===== config.mk =====
export PLATFORM = asap7
export DESIGN_NAME = tone_meter
export DESIGN_NICKNAME = d
export VERILOG_FILES = /design/src/rtl/tone_meter.sv
export SDC_FILE = /design/constraint.sdc
export NUM_CORES = 1
export LEC_CHECK = 0
export ABC_AREA = 1
export BUFFER_PORTS_ARGS = -buffer_cell BUFx2_ASAP7_75t_R
export CAP_MARGIN = 20
export CORE_MARGIN = 1
export CORE_UTILIZATION = 55
export CORNER = WC
export CTS_BUF_LIST = BUFx4_ASAP7_75t_R BUFx8_ASAP7_75t_R
export DETAILED_ROUTE_END_ITERATION = 10
export MAX_ROUTING_LAYER = M5
export PLACE_DENSITY_LB_ADDON = 0.2
export SLEW_MARGIN = 20
export SYNTH_ARGS = -nofsm -noshare
export SYNTH_HDL_FRONTEND = slang
export SYNTH_SLANG_ARGS = --single-unit

===== constraint.sdc =====
# times in ps, capacitances in fF
create_clock -name clk -period 640 [get_ports clk]
set_clock_uncertainty 15 [all_clocks]
set_input_delay 128 -clock clk [delete_from_list [all_inputs] [get_ports clk]]
set_output_delay 128 -clock clk [all_outputs]
set_load 0.5 [all_outputs]

===== src/rtl/tone_meter.sv =====
// tone_meter: classifies a square-wave tone (1..TONES kHz in 1 kHz steps) by measuring the
// rising-edge-to-rising-edge period of an asynchronous input in system clocks and locking onto
// the nearest tone index after MATCH consecutive agreeing periods.
//
// Ports:
//   clk    in   system clock, rising edge
//   rb     in   asynchronous active-low reset
//   sig_in in   asynchronous tone input
//   idx    out  locked tone index (k-1 for k kHz), held when the lock is lost
//   valid  out  idx holds a currently locked tone
//   chg    out  one-clock pulse whenever idx or valid changes
//
// Build option: define TONE_METER_DEGLITCH_EN to insert a 4-clock stability filter after the
// synchroniser (removes pulses of 3 clocks or shorter, adds 4 clocks of edge latency).
module tone_meter #(
   parameter int unsigned CLK_KHZ = 50_000,
   parameter int unsigned TONES   = 20,
   parameter int unsigned MATCH   = 3
) (
   input  logic       clk,
   input  logic       rb,
   input  logic       sig_in,
   output logic [4:0] idx,
   output logic       valid,
   output logic       chg
);

   localparam int unsigned   CntW       = 17;
   localparam logic [16:0]   CntMax     = '1;
   // Longest in-range period is U_1 = 2*CLK_KHZ; one clock beyond that is silence.
   localparam logic [16:0]   TimeoutCnt = 17'(2 * CLK_KHZ + 1);
   localparam logic [2:0]    MatchCnt   = 3'(MATCH);

   typedef enum logic [0:0] {StUnarmed, StArmed} state_e;

   // Bin edges: a period P belongs to tone k when lo_bound(k) < P <= hi_bound(k).
   function automatic int unsigned lo_bound(input int unsigned k);
      return (2 * CLK_KHZ) / (2 * k + 1);
   endfunction

   function automatic int unsigned hi_bound(input int unsigned k);
      return (2 * CLK_KHZ) / (2 * k - 1);
   endfunction

   // ---------------------------------------------------------------- input path
   logic sync1_q, sync2_q, lvl, prev_q, edge_q;

   always_ff @(posedge clk or negedge rb) begin
      if (!rb) begin
         sync1_q <= 1'b0;
         sync2_q <= 1'b0;
      end else begin
         sync1_q <= sig_in;
         sync2_q <= sync1_q;
      end
   end

`ifdef TONE_METER_DEGLITCH_EN
   logic       filt_q;
   logic [1:0] stab_q;

   // Follow the synchronised level only once it has differed for 4 consecutive clocks.
   always_ff @(posedge clk or negedge rb) begin
      if (!rb) begin
         filt_q <= 1'b0;
         stab_q <= 2'd0;
      end else if (sync2_q == filt_q) begin
         stab_q <= 2'd0;
      end else if (stab_q == 2'd3) begin
         filt_q <= sync2_q;
         stab_q <= 2'd0;
      end else begin
         stab_q <= stab_q + 2'd1;
      end
   end

   assign lvl = filt_q;
`else
   assign lvl = sync2_q;
`endif

   logic [CntW-1:0] cnt_q;

   // cnt_q equals the number of clocks since the last recognised edge, so it is the period
   // whenever edge_q is high.
   always_ff @(posedge clk or negedge rb) begin
      if (!rb) begin
         prev_q <= 1'b0;
         edge_q <= 1'b0;
         cnt_q  <= '0;
      end else begin
         prev_q <= lvl;
         edge_q <= lvl & ~prev_q;
         if (edge_q) begin
            cnt_q <= 17'd1;
         end else if (cnt_q != CntMax) begin
            cnt_q <= cnt_q + 17'd1;
         end
      end
   end

   // ---------------------------------------------------------------- classifier
   logic [31:0] per;
   logic [4:0]  cls;
   logic        cls_ok;

   assign per = 32'(cnt_q);

   always_comb begin
      cls    = '0;
      cls_ok = 1'b0;
      for (int unsigned k = 1; k <= TONES; k++) begin
         if (per > lo_bound(k) && per <= hi_bound(k)) begin
            cls    = 5'(k - 1);
            cls_ok = 1'b1;
         end
      end
   end

   // ---------------------------------------------------------------- lock FSM
   state_e     state_q, state_d;
   logic [4:0] cand_q, cand_d, idx_q, idx_d;
   logic [2:0] mcnt_q, mcnt_d;
   logic       valid_q, valid_d, chg_q, chg_d;
   logic       timeout;

   always_ff @(posedge clk or negedge rb) begin
      if (!rb) begin
         state_q <= StUnarmed;
         cand_q  <= '0;
         mcnt_q  <= '0;
         idx_q   <= '0;
         valid_q <= 1'b0;
         chg_q   <= 1'b0;
      end else begin
         state_q <= state_d;
         cand_q  <= cand_d;
         mcnt_q  <= mcnt_d;
         idx_q   <= idx_d;
         valid_q <= valid_d;
         chg_q   <= chg_d;
      end
   end

   always_comb begin
      state_d = state_q;
      cand_d  = cand_q;
      mcnt_d  = mcnt_q;
      idx_d   = idx_q;
      valid_d = valid_q;
      chg_d   = 1'b0;
      timeout = (state_q == StArmed) && (cnt_q >= TimeoutCnt);

      if (timeout) begin
         state_d = StUnarmed;
         mcnt_d  = '0;
         if (valid_q) begin
            valid_d = 1'b0;
            chg_d   = 1'b1;
         end
      end

      if (edge_q) begin
         // Looking at state_d lets an edge coinciding with a timeout re-arm the meter.
         if (state_d == StUnarmed) begin
            state_d = StArmed;
         end else if (!cls_ok) begin
            mcnt_d = '0;
            cand_d = '0;
            if (valid_q) begin
               valid_d = 1'b0;
               chg_d   = 1'b1;
            end
         end else begin
            if (cls == cand_q) begin
               if (mcnt_q < MatchCnt) begin
                  mcnt_d = mcnt_q + 3'd1;
               end
            end else begin
               cand_d = cls;
               mcnt_d = 3'd1;
            end
            if (mcnt_d == MatchCnt && (cand_d != idx_q || !valid_q)) begin
               idx_d   = cand_d;
               valid_d = 1'b1;
               chg_d   = 1'b1;
            end
         end
      end
   end

   assign idx   = idx_q;
   assign valid = valid_q;
   assign chg   = chg_q;

endmodule


Word-level counts from Yosys, hierarchy flattened
Cells that the tools add are included.

Memory bits (read-only): 0. Latch bits: 0. Register bits: 37. Bits of input ports: 3. Word-level logic and storage cells: 158. RAM bits: 0. Memories kept: 0.

Multipliers: 0. Bitwise gates (word level): 2. Muxes and demuxes: 70. Order comparisons: 42. Reduce and logical (&&, ||, !) cells: 27. Div/mod/pow operators: 0. Equal/unequal tests: 4. Add/subtract/negate cells: 2. Shift operators: 0.

Operators with widths (number): $gt A17 B12 Y1 const B (9); $le A17 B12 Y1 const B (8); $mux W5 (23); $gt A17 B13 Y1 const B (6); $le A17 B13 Y1 const B (6); $gt A17 B14 Y1 const B (3); $le A17 B14 Y1 const B (3); $mux W1 (36); $mux W17 (2); $mux W3 (9); $logic_and A1 B1 Y1 (22); $add A17 B1 Y17 const B (1); $ge A17 B17 Y1 const B (1); $gt A17 B15 Y1 const B (1); $gt A17 B16 Y1 const B (1); $le A17 B15 Y1 const B (1); $le A17 B16 Y1 const B (1); $le A17 B17 Y1 const B (1); $ne A17 B17 Y1 const B (1); $eq A5 B5 Y1 (1); $ne A5 B5 Y1 (1); $reduce_and A4 Y1 (1); $add A3 B1 Y3 const B (1); $eq A3 B2 Y1 const B (1); other kinds (7) (7).

Logic depth before layout (Yosys ltp)
Gate-level depths: netlist of run 1.

Depth after elaboration: 33. Depth in mapped cells: 18. Depth with buffers taken out: 17.

Worst setup path after synthesis of run 1
No wires, ideal clock.

Path type: reg-to-reg. From: register cnt_q[9]. To: register idx_q[0] (netlist: idx[0]). Cell stages (with the launch flop): 18. Period minus slack after synthesis: 681.5 ps. Arrival time: 630.2 ps. Setup slack: -41.5 ps. Cells stage by stage: DFFASRHQNx1 > INVx1 > NOR2x1 > NAND2x1 > NOR2x1 > NAND2x1 > NAND2x1 > NAND2x2 > NAND2x2 > NAND2x2 > INVx5 > NAND2x2 > NOR2x1 > OAI21x1 > NOR2x1 > AOI21x1 > NAND3x1 > NAND2x2.

Longest elaborated chain between the ends: 30. Elaborated cells between the ends (all ways): 118. Classes of those cells: order compare: 41; eq/ne: 3; mux: 50; reduce/logical: 24.

Ends and longest elaborated chain: from (decl) (RTL line 82) `logic [CntW-1:0] cnt_q;`; from (signal assigned) (RTL line 97) `cnt_q <= cnt_q + 17'd1;`; $gt A17 B15 Y1 / $le A17 B16 Y1 (equally long branches) (RTL line 113) `if (per > lo_bound(k) && per <= hi_bound(k)) begin`; $logic_and A1 B1 Y1 (RTL line 113); $mux W1 (RTL line 113); $mux W5 (18 in a row) (RTL line 113); $eq A5 B5 Y1 (RTL line 175) `if (cls == cand_q) begin`; $mux W5 (RTL line 175); $mux W5 (RTL line 167) `end else if (!cls_ok) begin`; $mux W5 (RTL line 165) `if (state_d == StUnarmed) begin`; $mux W5 (RTL line 163) `if (edge_q) begin`; $ne A5 B5 Y1 (RTL line 183) `if (mcnt_d == MatchCnt && (cand_d != idx_q || !valid_q)) begin`; $logic_or A1 B1 Y1 (RTL line 183); $logic_and A1 B1 Y1 (RTL line 183); $reduce_and A4 Y1 (no source line); to (signal assigned) (RTL line 139) `idx_q <= idx_d;`; to (decl) (RTL line 122) `logic [4:0] cand_q, cand_d, idx_q, idx_d;`.

Several ways; a longest one is shown, not always the timed one. The select of a mux whose other input is x is not followed. A chain may end at the register's enable or synchronous reset.

Worst setup path in the final report of run 1
From: register cnt_q[12]. To: register idx_q[0] (netlist: idx[0]).

The elaborated chain is that of the path after synthesis.

==> run metrics, run 1 <==
worst slack, placed -58.6 ps; Tcrit/Tclk final 107%; worst hold slack 25.0 ps; status finished with violations; element type at the critical path start flop; worst path arrival time ~730 ps; Yosys warnings 1; Rows 40; H-tree depth 2; Final Hold Vio Count 0; Num CTS Buffers 5; fin nets roughly 780; hpwl dp 1260 microns; adder-cell area share of the yosys netlist 0%; Top FF cell, synth DFFASRHQNx1; slowest stage delay, CP 120 ps; Initial Util 55.8%; Max transition margin 31.9%; GPL Wtd Cong 0.670; root buf cell BUFx4; average cell area after synthesis 0.117 sq um; crit-path most repeated cell NAND3x1; Power Total 114 uW; Lkg Pwr 1300 nW; Pins Over Slew Limit 0; RSZ-0062 raised after global routing true; Final Critical Period 686 ps; critical path's top delay family simple AND/OR/NAND/NOR gates; setup TNS -395 ps; VDD IR max 0.00125 V; P per Cell Area 1330 nW/um^2; Via density 6.38; insertion delay to the later sink of the worst-skew pair roughly 83 ps; CP max FO 7; final setup violation count 10; core area 118 sq um; GRT Residual Overflow 0; Total Wirelength 1540 microns; Slowest cell on crit path DFFASRHQNx1; CTS tree built; GRT Total Usage 15.1%; post-synthesis cell type count 40; DP Cell Count 816; fmax 1460 MHz; clk sinks 37; CP endpoint kind flop; Clock Tree Buf Depth 2; simple-gate share of the synthesized area a little under half; Vias 5459; Worst Hold Class input pin to flop; worst path bufs/invs 3; Worst-path clk slew 39 ps; first-pass GRT wire length 2470 microns; Residual DRC 0; Post-DRT Antenna Nets 0; Die Span X 12.9 microns; main combinational cell family by area after synthesis simple AND/OR/NAND/NOR gates; initial DRC count 34; ANT cells 0; failing checks negative setup slack; share of cells above drive strength 1 41.4%; max-cap viol count 0; compound-gate portion of the synthesized area 21.5%; Buffers on Ports 9; Netlist Area Pre-Place 65.8 sq um; Cell Count, Final, Fillers Out ~860; Yosys reg bits 37; flop2flop setup slack -46 ps; router iterations before antenna repair 3; synthesized instance count 561; ordered list of cells on the worst path INVx3 -> NOR2x2 -> NAND2x2 -> BUFx3 -> OAI21x1 -> OAI21x1 -> NOR2x1 -> NOR2x1 -> NAND2x1 -> NOR2x2 -> NAND3x1 -> BUFx3 -> NAND3x1 -> NOR3x2 -> NAND3x1 -> NAND2x2; Setup Crit Path Kind flop to flop; worst-margin pin slew 218 ps; CP Data Required Time just under 700 ps; xor/xnor share of the synthesized area 1.48%; largest net degree at the start of global routing 30; FF+latch area 14.0 sq um; vias in the first global route slightly above 5k; die height 12.9 microns; Multi-input gate area around 47 sq um; total die area 167 sq um; fillers 581; fin worst setup slack -46.1 ps; Area Growth Syn to Fin 30.6%; post-synthesis sequential area ratio 21.3%; Avg WL per Cell 1.80 microns; Async S/R FF share, synth 100%; IO Pins 10
## cell type report
cell class	instances	share of cell area [%]
multi-input cells	416	54.6
clock inverters	3	0.306
inverters	85	4.75
clock buffers	5	0.594
repair buffers	192	18.8
tie cells	37	1.88
flip-flops and latches	37	16.3
well taps	80	2.72
## flip-flops by register name, indices dropped and copies added (netlist names)
register,cells
cnt_q,17
cand_q,5
idx,5
mcnt_q,3
chg,1
edge_q,1
lvl,1
prev_q,1
state_q,1
sync1_q,1
valid,1
## synth_stat cells, types with 4 or more instances
master,instances,area (sq um)
AND3x1,16,1.40
NAND2x2,25,3.65
AOI21x1,40,4.67
AO21x1,17,1.49
OA21x2,10,1.02
OR3x1,4,0.350
NAND2x1,88,7.70
NOR2x1,76,6.65
NOR2x2,11,1.60
INVx1,72,3.15
BUFx3,7,0.612
NOR3x1,12,1.92
NAND3x1,25,4.01
AND2x2,24,2.10
XOR2x2,5,0.802
INVx2,9,0.525
OA211x2,6,0.700
BUFx2,10,0.729
BUFx6f,4,0.583
DFFASRHQNx1,37,14.0
OAI21x1,40,4.67
## cell families after synthesis
logic type      Yosys count
buf+inv                 108
flops                    37
other cells               1
compound gates          123
xor+xnor                  6
simple gates            286
## path summary, 6_finish.rpt
path	depth (start not counted)	start	end
worst max register to register	16	cnt_q[12]$_DFFE_PN0P_	idx[0]$_DFFE_PN0P_
worst min-delay path	1	sig_in	sync1_q$_DFF_PN0_
worst min register to register	1	sync1_q$_DFF_PN0_	lvl$_DFF_PN0_
worst max-delay path	16	cnt_q[12]$_DFFE_PN0P_	idx[0]$_DFFE_PN0P_
max in group asynchronous	2	rb	cnt_q[3]$_DFFE_PN0P_
min in group asynchronous	1	rb	cand_q[1]$_DFFE_PN0P_
## per-layer routing
metal  track usage [%]  wire (microns)  share of wire, %
M7                   -               0                 0
M6                   -               0                 0
M5                1.63              16               1.0
M4                1.41             140               9.1
M3                25.1             811                53
M2                27.9             567                37
## what timing repair did
action,in CTS,in global routing
setup buffers,27,3
resized for setup,30,9
endpoints found under the setup margin,10,17
cloned,1,0
hold buffers,0,0
pin swaps,49,23
## through the flow
step                      util, %  area [sq um]
after floorplan                 -          67.4
after CTS                    72.4          85.2
final                        72.9          85.9
after detailed placement     68.5          80.7
after global routing         72.9          85.9
after global placement       68.5          80.7
## cell usage in the layout, fill, tap and decap left out, types with 4 or more instances in the layout
master       instances
TIEHIx1             37
BUFx2              135
NOR2x2              16
AND2x2              20
NAND2x2             31
OA211x2              6
NOR2x1              72
BUFx4                5
NOR3x1              10
BUFx3               34
DFFASRHQNx1         37
OR3x1                4
NAND2x1             82
INVx1               67
AND3x1              15
NAND3x1             23
OA21x2              10
XOR2x2               5
BUFx6f              22
AOI21x1             40
OAI21x1             40
AND2x4               5
INVx2               15
AO21x1              17
## power by group
part	leakage [nW]	internal, mW	switching (mW)	total, mW
sequential	72.8	0.0354	0.00164	0.0371
combinational	1220	0.0181	0.0251	0.0444
clock	12.5	0.0130	0.0199	0.0328
total	1300	0.0664	0.0466	0.114
(Power assumes the default switching activity.)
==> run 2, diff against run 1 <==
--- a/config.mk
+++ b/config.mk
@@ -12,9 +12,10 @@
 export CORE_UTILIZATION = 55
 export CORNER = WC
 export CTS_BUF_LIST = BUFx4_ASAP7_75t_R BUFx8_ASAP7_75t_R
+export CTS_CLUSTER_SIZE = 28
 export DETAILED_ROUTE_END_ITERATION = 10
 export MAX_ROUTING_LAYER = M5
-export PLACE_DENSITY_LB_ADDON = 0.2
+export PLACE_DENSITY = 0.76
 export SLEW_MARGIN = 20
 export SYNTH_ARGS = -nofsm -noshare
 export SYNTH_HDL_FRONTEND = slang
==> run metrics, run 2 (same netlist as run 1, synthesis figures left out) <==
slowest stage delay, CP 122 ps (+2 ps); largest net degree at the start of global routing 23 (-23%); GRT Residual Overflow 0 (unchanged); ordered list of cells on the worst path INVx3 -> BUFx6f -> NAND2x2 -> BUFx2 -> NOR2x1 -> AOI21x1 -> NAND3x1 -> NAND2x1 -> NOR2x2 -> NAND2x2 -> XOR2x2 -> NAND2x2 -> NOR2x1 -> AOI21x1 -> BUFx6f -> NAND3x1 -> NAND2x2; Worst Hold Class input pin to flop; Vias 5325 (-2.5%); Worst-path clk slew 38 ps (about the same); Slowest cell on crit path DFFASRHQNx1; Num CTS Buffers 5 (unchanged); GR Util M2 25.7% (-2.3 points); first-pass GRT wire length 2420 microns (-1.9%); total die area 167 sq um (unchanged); worst-margin pin slew 157 ps (-60.8 ps); VDD IR max 0.00118 V (-6.0%); max-cap viol count 0 (unchanged); critical path's top delay family simple AND/OR/NAND/NOR gates; Via density 6.26 (-2.0%); most frequent cells in the layout 140 x BUFx2, 85 x NAND2x1, 69 x NOR2x1; die height 12.9 microns (unchanged); Tcrit/Tclk final 107% (about the same); Buffers on Ports 9 (unchanged); router iterations before antenna repair 4 (+1); CP Data Required Time 682 ps (about the same); Avg WL per Cell 1.71 microns (-4.7%); H-tree depth 2 (unchanged); Final Critical Period 686 ps (+0.0896 ps); CP endpoint kind flop; clk sinks 37 (unchanged); global routing's busiest layer M2; placed cell areas 80.9 sq um (+0.36%); Max transition margin 50.9% (+19 points); commonest non-fill, non-tap cell in the layout BUFx2; RSZ-0062 raised after global routing true; fmax 1460 MHz (about the same); Post-DRT Antenna Nets 0 (unchanged); fin nets 773 (-0.51%); fin area 84.9 sq um (-1.1%); CP max FO 6 (-1); hpwl dp 1250 microns (-0.77%); ANT cells 0 (unchanged); grt M3 use 25.1% (+0.037 points); fin worst setup slack -46.2 ps (-0.0896 ps); Die Span X 12.9 microns (unchanged); max FFs per register 17 (unchanged); insertion delay to the later sink of the worst-skew pair 83 ps (about the same); CTS tree built; Setup Crit Path Kind flop to flop; root buf cell BUFx4; most flop-heavy register cnt_q; Final Hold Vio Count 0 (unchanged); failing checks negative setup slack; initial DRC count 101 (+200%); status finished with violations; GRT Total Usage 14.7% (-0.44 points); Pins Over Slew Limit 0 (unchanged); worst hold slack 26.1 ps (+1.10 ps); worst path arrival time 728 ps (about the same); fillers 549 (-5.5%); P per Cell Area 1370 nW/um^2 (+3.2%); Rows 40 (unchanged); IO Pins 10 (unchanged); setup TNS -348 ps (+47.7 ps); share of cells above drive strength 1 40.7% (-0.69 points); element type at the critical path start flop; vias in the first global route 5096 (-0.76%); Residual DRC 0 (unchanged); GR Util M4 1.53% (+0.12 points); GPL Wtd Cong 0.652 (-2.8%); Clock Tree Buf Depth 2 (unchanged); Total Wirelength 1460 microns (-5.1%); core area 118 sq um (unchanged); Initial Util 55.8% (unchanged); final setup violation count 10 (unchanged); Power Total 117 uW (+2.1%); worst path bufs/invs 4 (+1); Area Growth Syn to Fin 29.1%; Lkg Pwr 1270 nW (-2.8%); crit-path most repeated cell NAND2x2
[run 2: changes by cell type in the layout (fill, tap and decap cells not counted), sizes merged]
cell / before / now
BUF: 197 / 195
INV: 88 / 87
NOR2: 88 / 87
[run 2: cell type report]
| class | instances | area [sq um] | area share [%] |
|---|---|---|---|
| Multi-Input combinational cell | 415 | 46.5 | 54.7 |
| Timing Repair Buffer | 189 | 15.6 | 18.4 |
| Sequential cell | 37 | 14.0 | 16.5 |
| Inverter | 85 | 4.08 | 4.81 |
| Tap cell | 80 | 2.33 | 2.75 |
| Tie cell | 37 | 1.62 | 1.91 |
| Clock buffer | 6 | 0.612 | 0.721 |
| Clock inverter | 2 | 0.175 | 0.206 |
[run 2: where the power goes]
| part | internal (mW) | leakage [nW] | switching [mW] | total (mW) |
|---|---|---|---|---|
| sequential | 0.0354 | 72.8 | 0.00220 | 0.0376 |
| combinational | 0.0185 | 1180 | 0.0250 | 0.0447 |
| clock | 0.0146 | 12.7 | 0.0199 | 0.0344 |
[run 2: path summary, 6_finish.rpt]
path	start	endpoint	slack, ps	depth (start not counted)
setup / recovery	cnt_q[12]$_DFFE_PN0P_	idx[2]$_DFFE_PN0P_	-46	17
hold / removal	sig_in	sync1_q$_DFF_PN0_	26	1
setup reg to reg	cnt_q[12]$_DFFE_PN0P_	idx[2]$_DFFE_PN0P_	-46	17
hold reg to reg	sync1_q$_DFF_PN0_	lvl$_DFF_PN0_	55	1
max in group asynchronous	rb	cnt_q[6]$_DFFE_PN0P_	417	2
min in group asynchronous	rb	cand_q[1]$_DFFE_PN0P_	46	1
[run 2: worst register-to-register path, delay by kind of cell, from the launching register on]
| kind | cells | stage delay [ps] |
|---|---|---|
| AND/OR/NAND/NOR | 10 | 273 |
| XOR/XNOR | 1 | 51 |
| AO/OA/AOI/OAI | 2 | 54 |
| flip-flops | 1 | 122 |
| buffers and inverters | 4 | 144 |
[run 2: stage by stage]
stage	cells	setup slack [ps]	util, %
after floorplan	597	-39.1	-
after detailed placement	821	-49.6	68.7
after global placement	821	-37.0	68.7
after global routing	851	-67.0	72.1
after CTS	847	-37.3	71.4
final	851	-46.2	72.1
[run 2: repair_timing]
| action | CTS | global route |
|---|---|---|
| setup buffers | 18 | 4 |
| resized for setup | 21 | 9 |
| pin swaps | 34 | 11 |
| hold buffers | 0 | 0 |
| endpoints found under the setup margin | 10 | 15 |
[run 2: metal layers]
layer  routed length, microns  vias up
M4                        107       20
M1                          -     2151
M7                          0        -
M2                        531     2905
M5                         21        0
M3                        796      249
M6                          0        0
==> run 3, diff against run 2 <==
--- a/config.mk
+++ b/config.mk
@@ -6,16 +6,15 @@
 export NUM_CORES = 1
 export LEC_CHECK = 0
 export ABC_AREA = 1
-export BUFFER_PORTS_ARGS = -buffer_cell BUFx2_ASAP7_75t_R
+export BUFFER_PORTS_ARGS = -buffer_cell BUFx4_ASAP7_75t_R
 export CAP_MARGIN = 20
 export CORE_MARGIN = 1
-export CORE_UTILIZATION = 55
+export CORE_UTILIZATION = 30
 export CORNER = WC
 export CTS_BUF_LIST = BUFx4_ASAP7_75t_R BUFx8_ASAP7_75t_R
 export CTS_CLUSTER_SIZE = 28
 export DETAILED_ROUTE_END_ITERATION = 10
 export MAX_ROUTING_LAYER = M5
-export PLACE_DENSITY = 0.76
 export SLEW_MARGIN = 20
 export SYNTH_ARGS = -nofsm -noshare
 export SYNTH_HDL_FRONTEND = slang
==> run metrics, run 3 (same netlist as run 1, synthesis figures left out) <==
status finished with violations; failing checks negative setup slack; clk sinks 37 (unchanged); Sw Pwr 48.4 uW (+3.0%); CTS tree built; M3 WL 755 microns (-5.2%); most frequent cells in the layout 123 x BUFx2, 84 x NAND2x1, 72 x NOR2x1; hpwl dp 1260 microns (+0.34%); GPL Wtd Cong 0.658 (+1.0%); Slowest cell on crit path DFFASRHQNx1; Die Span X 16.8 microns (+30%); fmax 1500 MHz (+2.9%); Buffers on Ports 9 (unchanged); Clock Tree Buf Depth 2 (unchanged); Pins Over Slew Limit 0 (unchanged); Total Wirelength 1460 microns (+0.21%); worst path bufs/invs 3 (-1); Final Hold Vio Count 0 (unchanged); Core Util, Final 39.9% (-32 points); final setup violation count 9 (-1); CP max FO 7 (+1); Worst-path clk slew 36 ps (-2 ps); vias in the first global route 4808 (-5.7%); wire length on M4 63 microns (-41%); root buf cell BUFx4; initial DRC count 88 (-13%); Multi-input gate area 46.5 sq um (about the same); setup TNS -191 ps (+156 ps); router iterations before antenna repair 3 (-1); CP Data Required Time 709 ps (+27 ps); Sw Ratio 41.4% (+1.1 points); Residual DRC 0 (unchanged); max FFs per register 17 (unchanged); P_int 67.3 uW (-1.7%); Max transition margin 53.1% (+2.1 points); Final Critical Period 667 ps (-19.0 ps); Worst Hold Class input pin to flop; share of cells above drive strength 1 40.2% (-0.54 points); CP endpoint kind flop; first-pass GRT wire length 2380 microns (-1.8%); Cell Count, Final, Fillers Out 872 (+2.5%); IO Pins 10 (unchanged); Avg WL per Cell 1.67 microns (-2.2%); Lkg Pwr 1280 nW (+1.0%); FF+latch area 14.0 sq um (unchanged); crit-path most repeated cell NAND2x2; most flop-heavy register cnt_q; worst path arrival time 736 ps (+8 ps); Logic pwr share 39.3% (+1.0 points); GRT Residual Overflow 0 (unchanged); element type at the critical path start flop; ordered list of cells on the worst path BUFx3 -> AND2x2 -> NAND2x2 -> NOR2x1 -> NAND2x1 -> NAND2x1 -> NAND2x2 -> NAND2x2 -> NAND2x2 -> INVx5 -> NAND2x2 -> BUFx6f -> NAND2x1 -> NAND3x1 -> NOR3x2 -> NAND3x1 -> NAND2x2; P per Cell Area 1370 nW/um^2 (-0.60%); largest net degree at the start of global routing 38 (+65%); M2 Routed Length 629 microns (+18%); placed cell areas 81.2 sq um (+0.27%); total die area 283 sq um (+69%); Num CTS Buffers 5 (unchanged); clock power share 29.0% (-0.5 points); core area 215 sq um (+82%); VDD IR max 0.000769 V (-35%); H-tree depth 2 (unchanged); Vias 5145 (-3.4%); fin worst setup slack -27.2 ps (+19.0 ps); Power Total 117 uW (+0.24%); die height 16.8 microns (+30%); fin area 85.7 sq um (+0.84%); RSZ-0062 raised after global routing true; max-cap viol count 0 (unchanged); fin nets 766 (-0.91%); slowest stage delay, CP 122 ps (about the same); commonest non-fill, non-tap cell in the layout BUFx2; insertion delay to the later sink of the worst-skew pair 85 ps (+2 ps); ANT cells 0 (unchanged); Tcrit/Tclk final 104% (-3.0 points); DP Cell Count 840 (+2.3%); Flop pwr share 31.8% (-0.4 points); GRT Total Usage 8.56% (-6.1 points); Via density 5.90 (-5.7%); worst-margin pin slew 150 ps (-6.75 ps); Initial Util 30.6% (-25 points); Area Growth Syn to Fin 30.2%; fillers 1110 (+100%); worst hold slack 38.6 ps (+12.6 ps); Setup Crit Path Kind flop to flop; Rows 54 (+35%); critical path's top delay family simple AND/OR/NAND/NOR gates; Post-DRT Antenna Nets 0 (unchanged); worst slack, placed -42.8 ps (+6.80 ps)
-- run 3: layout make-up --
class,instances,share of cell area [%]
multi-input combinational,415,54.3
timing repair buffer,182,18.1
sequential,37,16.4
inverter,85,4.78
tap,108,3.68
tie,37,1.89
clock buffer,5,0.596
clock inverter,3,0.306
-- run 3: power by group through the flow --
| stage | combinational (mW) | clock (mW) | sequential, mW |
|---|---|---|---|
| floorplan | 0.0320 | 0 | 0.0371 |
| global placement | 0.0402 | 0 | 0.0389 |
| detailed placement | 0.0402 | 0 | 0.0390 |
| CTS | 0.0440 | 0.0350 | 0.0371 |
| global route | 0.0479 | 0.0370 | 0.0373 |
| finish | 0.0460 | 0.0339 | 0.0372 |
-- run 3: timing repair --
item,CTS,global route
hold buffers,0,0
setup buffers,17,7
pin swaps,41,21
resized for setup,22,14
setup endpoints to repair,10,12
-- run 3: worst register-to-register path, stage delays in order, from the launching register on --
cell,delay (ps)
DFFASRHQNx1,122
BUFx3,45
AND2x2,35
NAND2x2,24
NOR2x1,35
NAND2x1,32
NAND2x1,23
NAND2x2,26
NAND2x2,19
NAND2x2,31
INVx5,19
NAND2x2,37
BUFx6f,37
NAND2x1,14
NAND3x1,40
NOR3x2,50
NAND3x1,47
NAND2x2,17
-- run 3: final timing paths --
check                                           start                    to  slack [ps]  depth (start not counted)
worst max-delay path            cnt_q[14]$_DFFE_PN0P_    idx[0]$_DFFE_PN0P_         -27                         17
worst min-delay path                           sig_in     sync1_q$_DFF_PN0_          39                          1
worst max register to register  cnt_q[14]$_DFFE_PN0P_    idx[0]$_DFFE_PN0P_         -27                         17
worst min register to register      sync1_q$_DFF_PN0_         lvl$_DFF_PN0_          50                          1
max in group asynchronous                          rb   mcnt_q[1]$_DFF_PN0_         518                          1
min in group asynchronous                          rb  cnt_q[4]$_DFFE_PN0P_          43                          1
-- run 3: routing by layer --
| layer | vias up | part of all wire [%] | track usage (%) |
|---|---|---|---|
| M7 | - | 0 | - |
| M6 | 0 | 0 | - |
| M5 | 0 | 0.82 | 0.893 |
| M4 | 12 | 4.3 | 1.14 |
| M3 | 138 | 52 | 13.8 |
| M2 | 2860 | 43 | 15.8 |
| M1 | 2135 | - | - |
